===== src/rtl/param_universal_shift_register.sv =====
// Universal shift register: load, logical/arithmetic shifts and rotates,
// issued as single steps or as counted bursts with a busy/done handshake.
module param_universal_shift_register #(
  parameter int WIDTH = 8,
  parameter int CNT_W = 3
) (
  input  logic             clk_i,
  input  logic             rst_ni,
  input  logic             en_i,
  input  logic [2:0]       op_i,
  input  logic             start_i,
  input  logic [CNT_W-1:0] cnt_i,
  input  logic             sin_i,
  input  logic [WIDTH-1:0] i_i,
  output logic [WIDTH-1:0] q_o,
  output logic             sout_o,
  output logic             busy_o,
  output logic             done_o
);

  // state | meaning
  // IDLE  | accepts start (burst) or en (single step); start wins
  // BURST | applies latched op once per edge until rem reaches zero

  localparam logic [2:0] OP_HOLD0 = 3'b000;
  localparam logic [2:0] OP_LOAD  = 3'b001;
  localparam logic [2:0] OP_SHL   = 3'b010;
  localparam logic [2:0] OP_SHR   = 3'b011;
  localparam logic [2:0] OP_ROL   = 3'b100;
  localparam logic [2:0] OP_ROR   = 3'b101;
  localparam logic [2:0] OP_ASR   = 3'b110;
  localparam logic [2:0] OP_HOLD7 = 3'b111;

  typedef enum logic {IDLE = 1'b0, BURST = 1'b1} state_t;

  state_t           state_q;
  logic [2:0]       op_q;
  logic [CNT_W-1:0] rem_q;
  logic [WIDTH-1:0] q_q, q_d;
  logic             sout_q, sout_d;
  logic             busy_q, done_q;
  logic [2:0]       step_op;
  logic             step_en;
  logic             burst_noop;

  // During a burst the latched op drives the datapath; op_i is don't-care.
  assign step_op    = (state_q == BURST) ? op_q : op_i;
  assign step_en    = (state_q == BURST) || (!start_i && en_i);
  assign burst_noop = (cnt_i == '0) || (op_i == OP_LOAD) ||
                      (op_i == OP_HOLD0) || (op_i == OP_HOLD7);

  always_comb begin
    q_d    = q_q;
    sout_d = sout_q;
    case (step_op)
      OP_LOAD: q_d = i_i;
      OP_SHL: begin
        q_d    = {q_q[WIDTH-2:0], sin_i};
        sout_d = q_q[WIDTH-1];
      end
      OP_SHR: begin
        q_d    = {sin_i, q_q[WIDTH-1:1]};
        sout_d = q_q[0];
      end
      OP_ROL: begin
        q_d    = {q_q[WIDTH-2:0], q_q[WIDTH-1]};
        sout_d = q_q[WIDTH-1];
      end
      OP_ROR: begin
        q_d    = {q_q[0], q_q[WIDTH-1:1]};
        sout_d = q_q[0];
      end
      OP_ASR: begin
        q_d    = {q_q[WIDTH-1], q_q[WIDTH-1:1]};
        sout_d = q_q[0];
      end
      default: ;
    endcase
  end

  always_ff @(posedge clk_i or negedge rst_ni) begin
    if (!rst_ni) begin
      state_q <= IDLE;
      op_q    <= OP_HOLD0;
      rem_q   <= '0;
      q_q     <= '0;
      sout_q  <= 1'b0;
      busy_q  <= 1'b0;
      done_q  <= 1'b0;
    end else begin
      done_q <= 1'b0;
      if (step_en) begin
        q_q    <= q_d;
        sout_q <= sout_d;
      end
      case (state_q)
        IDLE: begin
          if (start_i) begin
            op_q  <= op_i;
            rem_q <= cnt_i;
            if (burst_noop) begin
              done_q <= 1'b1;
            end else begin
              busy_q  <= 1'b1;
              state_q <= BURST;
            end
          end
        end
        BURST: begin
          rem_q <= rem_q - 1'b1;
          if (rem_q == CNT_W'(1)) begin
            busy_q  <= 1'b0;
            done_q  <= 1'b1;
            state_q <= IDLE;
          end
        end
        default: state_q <= IDLE;
      endcase
    end
  end

  assign q_o    = q_q;
  assign sout_o = sout_q;
  assign busy_o = busy_q;
  assign done_o = done_q;

endmodule


===== config.mk =====
export PLATFORM = ihp-sg13g2
export DESIGN_NAME = param_universal_shift_register
export DESIGN_NICKNAME = d
export VERILOG_FILES = /design/src/rtl/param_universal_shift_register.sv
export SDC_FILE = /design/constraint.sdc
export NUM_CORES = 1
export LEC_CHECK = 0
export BUFFER_PORTS_ARGS = -buffer_cell sg13g2_buf_2
export CORE_AREA = 35 35 101 104
export DETAILED_ROUTE_END_ITERATION = 10
export DIE_AREA = 0 0 136 139
export PLACE_DENSITY_LB_ADDON = 0.25
export SYNTH_ARGS = -nofsm -noshare
export SYNTH_HDL_FRONTEND = slang
export SYNTH_SLANG_ARGS = --single-unit

===== constraint.sdc =====
create_clock -name clk_i -period 1.3 [get_ports clk_i]
set_input_delay 0.26 -clock clk_i [delete_from_list [all_inputs] [get_ports clk_i]]
set_output_delay 0.26 -clock clk_i [all_outputs]
set_load 0.01 [all_outputs]

===== ihp-sg13g2_excerpts/config.mk =====
# Some lines of ihp-sg13g2/config.mk
# A value set with ?= is a default, which the design's own settings replace.
export DONT_USE_CELLS += \
sg13g2_lgcp_1 \
sg13g2_sighold \
sg13g2_slgcp_1 \
sg13g2_dfrbp_2
export CORE_MARGIN ?= 17.5
export PLACE_DENSITY ?= 0.65
export MIN_ROUTING_LAYER    ?= Metal2
export MAX_ROUTING_LAYER    ?= Metal5

===== ihp-sg13g2_excerpts/tech.lef =====
# Some lines of ihp-sg13g2/lef/sg13g2_tech.lef
LAYER Metal2
  TYPE ROUTING ;
  DIRECTION VERTICAL ;
  PITCH 0.48 ;
  WIDTH 0.20 ;
END Metal2
LAYER Metal3
  TYPE ROUTING ;
  DIRECTION HORIZONTAL ;
  PITCH 0.42 ;
  WIDTH 0.20 ;
END Metal3
LAYER Metal4
  TYPE ROUTING ;
  DIRECTION VERTICAL ;
  PITCH 0.48 ;
  WIDTH 0.20 ;
END Metal4
LAYER Metal5
  TYPE ROUTING ;
  DIRECTION HORIZONTAL ;
  PITCH 0.42 ;
  WIDTH 0.20 ;
END Metal5
# Some lines of ihp-sg13g2/lef/sg13g2_stdcell.lef
SITE CoreSite
  CLASS CORE ;
  SIZE 0.48 BY 3.78 ;
END CoreSite

===== ihp-sg13g2_excerpts/setRC.tcl =====
# Some lines of ihp-sg13g2/setRC.tcl
# kohm/um and pF/um, for estimates until the routed wires are extracted.
set_layer_rc -layer Metal2 -resistance 2.53519E-03 -capacitance 1.69121E-04
set_layer_rc -layer Metal3 -resistance 1.54329E-03 -capacitance 1.82832E-04
set_layer_rc -layer Metal4 -resistance 6.31424E-04 -capacitance 1.66454E-04
set_layer_rc -layer Metal5 -resistance 6.84051E-04 -capacitance 8.57431E-05
set_wire_rc -signal -resistance 2.07259E-03 -capacitance 1.73072E-04
set_wire_rc -clock -resistance 2.48603E-03 -capacitance 1.44812E-04

===== ihp-sg13g2_excerpts/cells.lib =====
/* Excerpt of the cell library that the flow read, with its values unchanged. It holds, for a
   selection of cell families, the type with the most instances after synthesis (run 1). It also
   covers part of the worst setup path after synthesis (run 1). Delay tables are given for some arcs
   of that path. Other cells, attributes and tables are omitted. */
/* ihp-sg13g2/lib/sg13g2_stdcell_typ_1p20V_25C.lib */
library (sg13g2_stdcell_typ_1p20V_25C) {
  delay_model : table_lookup;
  capacitive_load_unit (1,pf);
  leakage_power_unit : "1pW";
  time_unit : "1ns";
  voltage_unit : "1V";
  nom_temperature : 25;
  nom_voltage : 1.2;
  operating_conditions (sg13g2_stdcell_typ_1p20V_25C) {
    process : 1;
    temperature : 25;
    voltage : 1.2;
  }
  lu_table_template (TIMING_DELAY_7x7ds1) {
    variable_1 : input_net_transition;
    variable_2 : total_output_net_capacitance;
  }
  cell (sg13g2_buf_1) {
    area : 7.2576;
    pin (X) {
      direction : "output";
      function : "A";
      timing () {
        related_pin : "A";
        timing_sense : positive_unate;
        timing_type : combinational;
        cell_fall (TIMING_DELAY_7x7ds1) {
          index_1 ("0.0186, 0.0966, 0.174, 0.3294, 0.6408, 1.263, 2.5074");
          index_2 ("0.001, 0.0234, 0.039, 0.0648, 0.108, 0.18, 0.3");
          values ( \
            "0.0526983, 0.107891, 0.142774, 0.200168, 0.296146, 0.455843, 0.722237", \
            "0.0854813, 0.142136, 0.177085, 0.234525, 0.330515, 0.491617, 0.756459", \
            "0.105421, 0.163464, 0.198522, 0.256115, 0.352066, 0.511884, 0.778005", \
            "0.132725, 0.194589, 0.229552, 0.287209, 0.383192, 0.54323, 0.809102", \
            "0.16867, 0.237272, 0.27227, 0.32979, 0.425438, 0.585066, 0.851331", \
            "0.212305, 0.292907, 0.329177, 0.387075, 0.482603, 0.641712, 0.908017", \
            "0.262584, 0.362418, 0.402889, 0.463657, 0.559591, 0.719389, 0.985341" \
          );
        }
      }
    }
    pin (A) {
      direction : "input";
      capacitance : 0.00226339;
      rise_capacitance : 0.00229273;
      fall_capacitance : 0.00223405;
    }
  }
  cell (sg13g2_dfrbpq_1) {
    area : 48.9888;
    cell_leakage_power : 510.516;
    pin (Q) {
      direction : "output";
      function : "IQ";
      timing () {
        related_pin : "CLK";
        timing_sense : non_unate;
        timing_type : rising_edge;
        cell_rise (TIMING_DELAY_7x7ds1) {
          index_1 ("0.0186, 0.0966, 0.174, 0.3294, 0.6408, 1.263, 2.5074");
          index_2 ("0.001, 0.0234, 0.039, 0.0648, 0.108, 0.18, 0.3");
          values ( \
            "0.156312, 0.221556, 0.264872, 0.336742, 0.456284, 0.655461, 0.98727", \
            "0.193883, 0.259702, 0.303134, 0.374646, 0.494267, 0.693571, 1.02603", \
            "0.219552, 0.28525, 0.328671, 0.400172, 0.519756, 0.718981, 1.05283", \
            "0.258003, 0.323679, 0.367198, 0.438686, 0.558207, 0.75734, 1.0894", \
            "0.313349, 0.378983, 0.422406, 0.494019, 0.613563, 0.812697, 1.14462", \
            "0.389671, 0.455303, 0.498808, 0.570266, 0.689911, 0.889149, 1.22102", \
            "0.492522, 0.55849, 0.601935, 0.673454, 0.793027, 0.992345, 1.32417" \
          );
        }
      }
    }
    pin (CLK) {
      direction : "input";
      capacitance : 0.00276968;
      rise_capacitance : 0.00296935;
      fall_capacitance : 0.00253673;
    }
    pin (D) {
      direction : "input";
      capacitance : 0.00141962;
      rise_capacitance : 0.00140953;
      fall_capacitance : 0.00142972;
    }
    pin (RESET_B) {
      direction : "input";
      capacitance : 0.00508666;
      rise_capacitance : 0.00509659;
      fall_capacitance : 0.00507838;
    }
    ff (IQ,IQN) {
      clear : "RESET_B'";
      clocked_on : "CLK";
      next_state : "D";
    }
  }
  cell (sg13g2_mux2_1) {
    area : 18.144;
    cell_leakage_power : 246.339;
    pin (X) {
      direction : "output";
      function : "(!S*A0)+(S*A1)";
    }
    pin (A0) {
      direction : "input";
      capacitance : 0.00278055;
      rise_capacitance : 0.00282301;
      fall_capacitance : 0.00273808;
    }
    pin (A1) {
      direction : "input";
      capacitance : 0.00288461;
      rise_capacitance : 0.0029269;
      fall_capacitance : 0.00284232;
    }
    pin (S) {
      direction : "input";
      capacitance : 0.00505031;
      rise_capacitance : 0.00509659;
      fall_capacitance : 0.00500403;
    }
  }
  cell (sg13g2_o21ai_1) {
    area : 9.072;
    cell_leakage_power : 126.64;
    pin (Y) {
      direction : "output";
      function : "!((A1+A2)*B1)";
    }
    pin (A1) {
      direction : "input";
      capacitance : 0.00337155;
      rise_capacitance : 0.00346418;
      fall_capacitance : 0.00327892;
    }
    pin (A2) {
      direction : "input";
      capacitance : 0.0033406;
      rise_capacitance : 0.00352754;
      fall_capacitance : 0.00315366;
    }
    pin (B1) {
      direction : "input";
      capacitance : 0.00320963;
      rise_capacitance : 0.00329962;
      fall_capacitance : 0.00311964;
    }
  }
  cell (sg13g2_or2_1) {
    area : 9.072;
    pin (X) {
      direction : "output";
      function : "(A+B)";
      timing () {
        related_pin : "A";
        timing_sense : positive_unate;
        timing_type : combinational;
        cell_fall (TIMING_DELAY_7x7ds1) {
          index_1 ("0.0186, 0.0966, 0.174, 0.3294, 0.6408, 1.263, 2.5074");
          index_2 ("0.001, 0.0234, 0.039, 0.0648, 0.108, 0.18, 0.3");
          values ( \
            "0.0927283, 0.157376, 0.193404, 0.251186, 0.347438, 0.507274, 0.773598", \
            "0.122088, 0.187558, 0.223618, 0.281505, 0.377676, 0.537585, 0.803749", \
            "0.142595, 0.209748, 0.246085, 0.304107, 0.400403, 0.56034, 0.826462", \
            "0.172335, 0.242905, 0.279786, 0.338107, 0.434607, 0.594686, 0.861024", \
            "0.213307, 0.291009, 0.328787, 0.387454, 0.484162, 0.64445, 0.910705", \
            "0.26711, 0.357022, 0.396859, 0.456482, 0.553222, 0.713341, 0.979829", \
            "0.336375, 0.446058, 0.490839, 0.553883, 0.653295, 0.813734, 1.08136" \
          );
        }
      }
    }
    pin (A) {
      direction : "input";
      capacitance : 0.00246875;
      rise_capacitance : 0.0024593;
      fall_capacitance : 0.00247819;
    }
    pin (B) {
      direction : "input";
      capacitance : 0.00229712;
      rise_capacitance : 0.00234896;
      fall_capacitance : 0.00224527;
    }
  }
}

# == Word level (Yosys, flattened, before mapping) ==
# Index checks and enable logic that the tools add are counted.
# word_totals
regBits,18
output_inout_bits,11
in_bits,19
wordCells,58
# op_classes
n_addsub,1
mux,17
bitwise,2
reduce_logical,18
eq_ne,12
# op_table
op,count
8-bit one-hot mux with 6 select lines,1
"3-bit == test, second input constant",4
"3-bit by 1-bit == test with 1-bit output, second input constant",3
1-bit 2-to-1 mux,9
1-bit one-hot mux with 2 select lines,4
"3-bit by 2-bit == test with 1-bit output, second input constant",2
3-bit logical NOT,2
3-bit 2-to-1 mux,2
3-bit one-hot mux with 2 select lines,1
2-bit AND reduction,3
3-bit AND reduction,2
6-bit nonzero test,1
5-bit nonzero test,1
1-bit logical OR,4
"2-bit != test, second input constant",2
3-bit OR reduction,1
"3-bit by 1-bit subtractor with 3-bit output, second input constant",1
"2-bit by 1-bit != test with 1-bit output, second input constant",1
1-bit inverter,2
2-bit nonzero test,1
2-bit OR reduction,1
1-bit logical AND,1
1-bit logical NOT,1

# == Depth between registers and ports, before layout ==
# Gate-level depths: netlist (run 1).
# logic_depth
word_depth,7
mapped_depth,9
mapped_depth_nobuf,5

# == Worst setup path after synthesis (run 1) ==
# No wires, ideal clock.
# synth_timing
path_kind,reg2reg
from,register state_q
to,"register sout_q, in the netlist sout_o"
stages_incl_launch_ff,9
slack_ns,0.132
t_arrival_ns,1.046
required_ns,1.178
setup_time_ns,0.122
synth_period_minus_slack_ns,1.168
n_path_buf,3
cell_sequence,dfrbpq_1 buf_8 mux2_2 buf_8 and3_1 or2_1 buf_1 nor2_1 mux2_1
# synth_between
elab_chain_len,5
elab_cells_between_ends,12
cone_classes,eq/ne: 5; mux: 2; reduce/logical: 5
# synth_lines
element,line,rtl
start: declaration,36,state_t state_q;
start signal: assignment,83,state_q <= IDLE;
start signal: assignment,105,state_q <= BURST;
start signal: assignment,114,state_q <= IDLE;
3-bit 2-to-1 mux,47,assign step_op = (state_q == BURST) ? op_q : op_i;
3-bit == test or 3-bit by 2-bit == test with 1-bit output (tied branches),55,case (step_op)
3-bit OR reduction (no source line) or 2-bit OR reduction (tied branches),n/a,
2-bit nonzero test (no source line),n/a,
2-bit AND reduction (no source line),n/a,
end signal: assignment,94,sout_q <= sout_d;
end: declaration,40,"logic sout_q, sout_d;"
# Parallel ways exist; a longest one is shown, timed or not.
# A chain may end at the register's enable or synchronous reset.

# == Final worst setup path (run 1) ==
# layout_timing
from,register state_q
to,"register q_q[3], in the netlist q_o[3]"
# layout_between
elab_chain_len,4
elab_cells_between_ends,11
cone_classes,eq/ne: 6; mux: 2; reduce/logical: 3
# layout_lines
element,line,rtl
3-bit 2-to-1 mux,47,
3-bit == test (tied with other cells),55,
6-bit nonzero test (no source line),n/a,
2-bit AND reduction (no source line),n/a,
end signal: assignment,93,q_q <= q_d;
end: declaration,39,"logic [WIDTH-1:0] q_q, q_d;"
# Parallel ways exist; a longest one is shown, timed or not.

# == Cells and area after synthesis (run 1), for the excerpt's cell types ==
# synth_cells_by_type
cell,count,area_um2
dfrbpq_1,18,881.8
mux2_1,17,308.4
o21ai_1,13,117.9
buf_1,3,21.8
or2_1,2,18.1
types not in the excerpt (20),72,722.1
all cells,125,2070.2

# == Worst setup path after synthesis (run 1), arc by arc ==
# No wires, ideal clock.
# synth_path_start
path_kind,reg2reg
launch_clk_at_ns,0.0000
# synth_path_arcs
cell,arc,edges,in_slew_ns,fanout,load_pF,cell_delay_ns
dfrbpq_1,CLK->Q,rise->rise,0.0000,1,0.0087,0.1698
buf_8,A->X,rise->rise,0.0467,6,0.0228,0.0781
mux2_2,S->X,rise->fall,0.0262,1,0.0084,0.1759
buf_8,A->X,fall->fall,0.0448,10,0.0313,0.0863
and3_1,A->X,fall->fall,0.0281,3,0.0083,0.0833
or2_1,A->X,fall->fall,0.0385,1,0.0022,0.1038
buf_1,A->X,fall->fall,0.0260,7,0.0207,0.1044
nor2_1,A->Y,fall->rise,0.0719,1,0.0051,0.0830
mux2_1,S->X,rise->fall,0.0690,1,0.0014,0.1615
# synth_path_end
t_arrival_ns,1.0460
required_ns,1.1782
slack_ns,0.1322

==> key figures, run 1 <==
Logic synthesis
  • Distinct cells, synth: 25
  • Sequential cell area fraction in the yosys report: 0.426
  • Net count after synthesis: about 140
  • Synth warn: 1
  • Ys flop type: dfrbpq_1
  • Synthesized instance count: around 130
  • FF+latch count, synth: 18
  • Mapped cell area: roughly 0.0021 mm^2
  • Mean Syn Cell Area: 16.6 um^2

Cells and area
  • Commonest non-fill, non-tap cell in the layout: buf_2
  • Diode count: 0
  • P&R area growth vs syn: 13.3%
  • Post-layout net count: between 150 and 200
  • Most frequent cells in the layout: 35 x buf_2, 18 x dfrbpq_1, 17 x mux2_1
  • Fraction of layout cells with a size suffix above 1: 0.227
  • Layout Utilization: 0.555
  • Fillers: 245

Timing
  • Setup violators final: 0
  • Clock Skews: between 0.009 and 0.01 ns
  • Final Hold Fails: 0
  • Period utilization: 0.916
  • Rel. slew slack: 0.908
  • Max Freq: 0.840 GHz
  • Max Slew Vio Count: 0
  • Final Critical Period: approximately 1.2 ns
  • Sum Neg Setup Slack: 0 ns
  • Worst-Margin Slew: about 0.23 ns
  • Max-fanout violation count: 0
  • RSZ-0062 raised after global routing: no
  • Fin worst setup slack: between 0.1 and 0.15 ns

Die
  • Tapcells: 0
  • Starting Density: 0.490
  • Die X: ~140 um
  • Chip Height: between 100 and 150 um
  • Die footprint: 0.0189 mm^2
  • Core area: 0.00423 mm^2
  • Ports: 30
  • # rows: 17

Clock tree
  • H-Tree Depth: 2
  • Number of CTS-inserted buffers: 5
  • TritonCTS clock tree: built
  • Worst skew pair latency: 0.19 ns
  • Post-CTS resize count: 0
  • Clock root buffer: buf_2
  • Clock sinks: 18
  • Clock-pin slew on the worst setup and hold paths: approximately 0.06 ns
  • CTS Buffer Depth: 2
  • Total setup buffers inserted after CTS: 0
  • Cts hold-fix bufs: 0

Place
  • Dpl ws: ~0.060 ns
  • RePlAce Congestion: approximately 0.51
  • IO buf count: 29
  • DP HPWL: 3500 um

Critical path
  • Arr. time, crit path: about 1.3 ns
  • Crit start category: flop
  • CP startpoint: state_q$_DFF_PN0_
  • Crit path max fanout: 7
  • RR Startpoint: state_q$_DFF_PN0_
  • Worst Path Required: approximately 1.4 ns
  • WS Path Type: flop to flop
  • CP endpoint kind: flop

Power
  • Max VDD drop: around 8.4 mV
  • Power Density: 1180 mW/mm^2
  • Leak pwr: between 0.1 and 0.15 uW

Drt
  • Top Layer Used: Metal4
  • Avg WL per Cell: about 26 um
  • Metal2 wire length: approximately 2200 um
  • DR iter-0 viols: 50
  • Routed wl Metal3: 1990 um
  • Via density per instance: slightly below 6
  • DR WL Metal4: ~60 um
  • Drt drc: 0
  • Final WL: 4240 um
  • DRT Pass-1 Iters: 4
  • Post-route antenna net violation count: 0
  • Vias: a little under 1,000

Global routing
  • Tot GR Track Use: 0.0311
  • Largest net degree at the start of global routing: 9
  • Global-route wire length before repair: roughly 6400 um
  • Initial antenna violation count: 0
  • Vias in the first global route: slightly below 1,000
  • Overflow after GRT: 0

Worst hold path
  • Worst min path class: input port to async pin

Outcome
  • Outcome: finished, final reports clean

Job
  • Max-cap violations: 0
[critical path, stage by stage, from the launching register on]
cell	delay, ns
dfrbpq_1	0.24
mux2_1	0.23
buf_1	0.12
nor2_1	0.09
or2_1	0.17
a221oi_1	0.11
o21ai_1	0.10
[cell usage after synthesis, types with 2 or more instances]
cell type,count,area share
nor3_1,6,0.026
o21ai_1,13,0.057
buf_8,3,0.034
buf_1,3,0.011
mux2_1,17,0.15
a21oi_1,4,0.018
a22oi_1,2,0.010
nand2_1,9,0.032
dfrbpq_1,18,0.43
inv_1,7,0.018
and2_1,8,0.035
xor2_1,2,0.014
a221oi_1,7,0.049
buf_2,2,0.0088
nor2_1,9,0.032
or2_1,2,0.0088
nand3_1,3,0.013
nand2b_1,3,0.013
[final timing paths]
path	endpoint	slack, ns	cells past startpoint
worst max-delay path	q_o[3]$_DFFE_PN0P_	0.11	6
worst min-delay path	rem_q[1]$_DFFE_PN0P_	0.25	1
worst max register to register	q_o[3]$_DFFE_PN0P_	0.11	6
worst min register to register	op_q[0]$_DFFE_PN0P_	0.33	1
max in group asynchronous	busy_o$_DFFE_PN0P_	0.76	2
min in group clk_i	op_q[0]$_DFFE_PN0P_	0.27	2
[cell type report]
| cell class | instances | area, um^2 | share of cell area |
|---|---|---|---|
| Clock buffer | 5 | 45.4 | 0.0193 |
| Timing Repair Buffer | 40 | 345 | 0.147 |
| Clock inverter | 2 | 10.9 | 0.00464 |
| Multi-Input combinational cell | 91 | 1030 | 0.437 |
| Inverter | 7 | 38.1 | 0.0162 |
| Sequential cell | 18 | 882 | 0.376 |
[flip-flops by register name, indices dropped and copies added (netlist names)]
signal   flops
sout_o       1
state_q      1
rem_q        3
busy_o       1
done_o       1
op_q         3
q_o          8
[power by group]
part	switching, uW	internal [uW]
logic	618	666
registers	154	1120
clock network	121	81.0
total	894	1870
[layer usage]
metal | track usage | vias to the layer above
Metal1 | - | 525
Metal2 | 0.0733 | 428
Metal3 | 0.0529 | 13
Metal4 | 0 | 0
Metal5 | 0 | -
[metrics by stage]
| step | hold slack [ns] | total power, uW | cell area [um^2] | std cells |
|---|---|---|---|---|
| 6_report | 0.249 | 2760 | 2350 | 163 |
| 5_1_grt | 0.236 | 2960 | 2350 | 163 |
| 4_1_cts | 0.248 | 2790 | 2350 | 163 |
| 3_5_place_dp | 0.312 | 2590 | 2290 | 156 |
| 3_3_place_gp | 0.303 | 2550 | 2290 | 156 |
| 2_1_floorplan | 0.290 | 2340 | 2070 | 125 |
[cells by family (layout without fill, tap and decap cells)]
logic type / Yosys count / in the layout / synth area share
buf+inv: 16 / 54 / 0.0789
mux: 18 / 18 / 0.159
compound gates: 26 / 26 / 0.134
flops: 18 / 18 / 0.426
simple gates: 44 / 44 / 0.181
xor+xnor: 3 / 3 / 0.0210
(Power assumes the default switching activity.)
==> inputs of run 2 (changes only) <==
Settings changed: PLACE_DENSITY_LB_ADDON 0.25 to 0.15.
==> run 2 against run 1 <==
Compared with the run above: global-route usage shrank 0.069 points; core utilization shrank 0.13 points; sequential cell count is the same; largest cell class unchanged; power shrank 0.54%; first-iteration DRC count shrank 40%; clock power is essentially flat; critical path type unchanged; setup slack lost 0.021 ns; critical endpoint is now q_o[4]$_DFFE_PN0P_.
==> key figures, run 2 (same netlist as run 1, synthesis figures left out) <==
Outcome
  • Outcome: finished, final reports clean

Place
  • RePlAce Congestion: a little over 0.5
  • IO buf count: 29
  • Dpl ws: between 0.03 and 0.04 ns
  • DP HPWL: approximately 3300 um

Critical path
  • CP endpoint kind: flop
  • Worst Path Required: 1.37 ns
  • Arr. time, crit path: 1.28 ns
  • Crit path max fanout: 8
  • Crit start category: flop
  • WS Path Type: flop to flop

Power
  • Power Density: about 1200 mW/mm^2
  • Cell Int Power: between 1500 and 2000 uW
  • Net Sw Power: between 800 and 900 uW
  • Sw frac: 0.320
  • Leak pwr: 0.131 uW
  • Clock power share: 0.075
  • Comb pwr share: 0.461
  • Max VDD drop: between 10 and 15 mV
  • Sequential power share: 0.464

Die
  • Ports: 30
  • # rows: 17
  • Starting Density: 0.490
  • Chip Height: ~140 um
  • Core area: ~0.0042 mm^2
  • Tapcells: 0
  • Die footprint: 0.0189 mm^2
  • Die X: approximately 140 um

Drt
  • Routed wl Metal3: between 1500 and 2000 um
  • Vias: approximately 930
  • Drt drc: 0
  • Final WL: approximately 4100 um
  • DRT Pass-1 Iters: 4
  • Top Layer Used: Metal4
  • Metal2 wire length: 2140 um
  • Post-route antenna net violation count: 0
  • Via density per instance: 5.71
  • DR WL Metal4: approximately 48 um
  • DR iter-0 viols: 30
  • Avg WL per Cell: approximately 25 um

Cells and area
  • Reg area: just under 900 um^2
  • Fillers: ~230
  • Multi-input logic area: ~0.0010 mm^2
  • Max reg flops: 8
  • Fraction of layout cells with a size suffix above 1: 0.235
  • Most frequent cells in the layout: 36 x buf_2, 18 x dfrbpq_1, 17 x mux2_1
  • P&R area growth vs syn: 13.1%
  • Post-layout net count: approximately 180
  • Diode count: 0
  • Commonest non-fill, non-tap cell in the layout: buf_2

Timing
  • Max-fanout violation count: 0
  • RSZ-0062 raised after global routing: no
  • Max Freq: around 0.83 GHz
  • Period utilization: 0.932
  • Fin worst setup slack: about 0.088 ns
  • Sum Neg Setup Slack: 0 ns
  • Final Critical Period: between 1 and 1.5 ns
  • Max Slew Vio Count: 0
  • Rel. slew slack: 0.910
  • Clock Skews: 0.00876 ns
  • Setup violators final: 0
  • Final Hold Fails: 0
  • Worst-Margin Slew: 0.225 ns

Global routing
  • Overflow after GRT: 0
  • Largest net degree at the start of global routing: 9
  • Tot GR Track Use: 0.0305
  • Initial antenna violation count: 0
  • Global-route wire length before repair: 6180 um
  • Vias in the first global route: 987

Clock tree
  • Clock sinks: 18
  • H-Tree Depth: 2
  • Worst skew pair latency: 0.19 ns
  • TritonCTS clock tree: built
  • Number of CTS-inserted buffers: 5
  • Post-CTS resize count: 0
  • Clock root buffer: buf_2
  • Total setup buffers inserted after CTS: 0
  • Cts hold-fix bufs: 0
  • Clock-pin slew on the worst setup and hold paths: 0.06 ns
  • CTS Buffer Depth: 2

Job
  • Max-cap violations: 0

Worst hold path
  • Worst min path class: input port to async pin
[run 2: area by class of cell]
| type | count | area share |
|---|---|---|
| Clock buffer | 5 | 0.0194 |
| Multi-Input combinational cell | 91 | 0.438 |
| Inverter | 7 | 0.0163 |
| Timing Repair Buffer | 39 | 0.145 |
| Sequential cell | 18 | 0.377 |
| Clock inverter | 2 | 0.00465 |
[run 2: worst max-delay path: stages, from the launching register on]
cell and delay, ns:
dfrbpq_1 0.22, mux2_1 0.19, buf_1 0.21, mux2_1 0.20, and2_1 0.08, a221oi_1 0.10, o21ai_1 0.09
[run 2: power by group through the flow]
stage | logic, uW | registers, uW | clock network (uW)
CTS | 1280 | 1280 | 214
global placement | 1260 | 1290 | 0
detailed placement | 1270 | 1290 | 0
finish | 1270 | 1280 | 206
floorplan | 1070 | 1270 | 0
global route | 1410 | 1300 | 239
[run 2: routing by layer]
metal   GRT usage  up-vias
Metal2     0.0686      397
Metal1          -      520
Metal3     0.0543        8
Metal4          0        0
Metal5          0        -
[run 2: stage by stage]
stage / hold slack (ns) / total power, uW / std cells / instance area (um^2) / util
after floorplan: 0.290 / 2340 / 125 / 2070 / -
after CTS: 0.247 / 2770 / 162 / 2340 / 0.553
after detailed placement: 0.308 / 2570 / 155 / 2280 / 0.540
after global placement: 0.305 / 2550 / 155 / 2280 / 0.540
after global routing: 0.231 / 2950 / 162 / 2340 / 0.554
final: 0.249 / 2750 / 162 / 2340 / 0.554
[run 2: final timing paths]
kind                                          from                    to  slack (ns)  cells past startpoint
max in group asynchronous                   rst_ni    q_o[6]$_DFFE_PN0P_        0.76                      2
worst max register to register   state_q$_DFF_PN0_    q_o[4]$_DFFE_PN0P_        0.09                      6
worst max-delay path             state_q$_DFF_PN0_    q_o[4]$_DFFE_PN0P_        0.09                      6
worst min-delay path                        rst_ni  rem_q[2]$_DFFE_PN0P_        0.25                      1
min in group clk_i                         op_i[0]   op_q[0]$_DFFE_PN0P_        0.27                      2
worst min register to register  busy_o$_DFFE_PN0P_    busy_o$_DFFE_PN0P_        0.32                      2
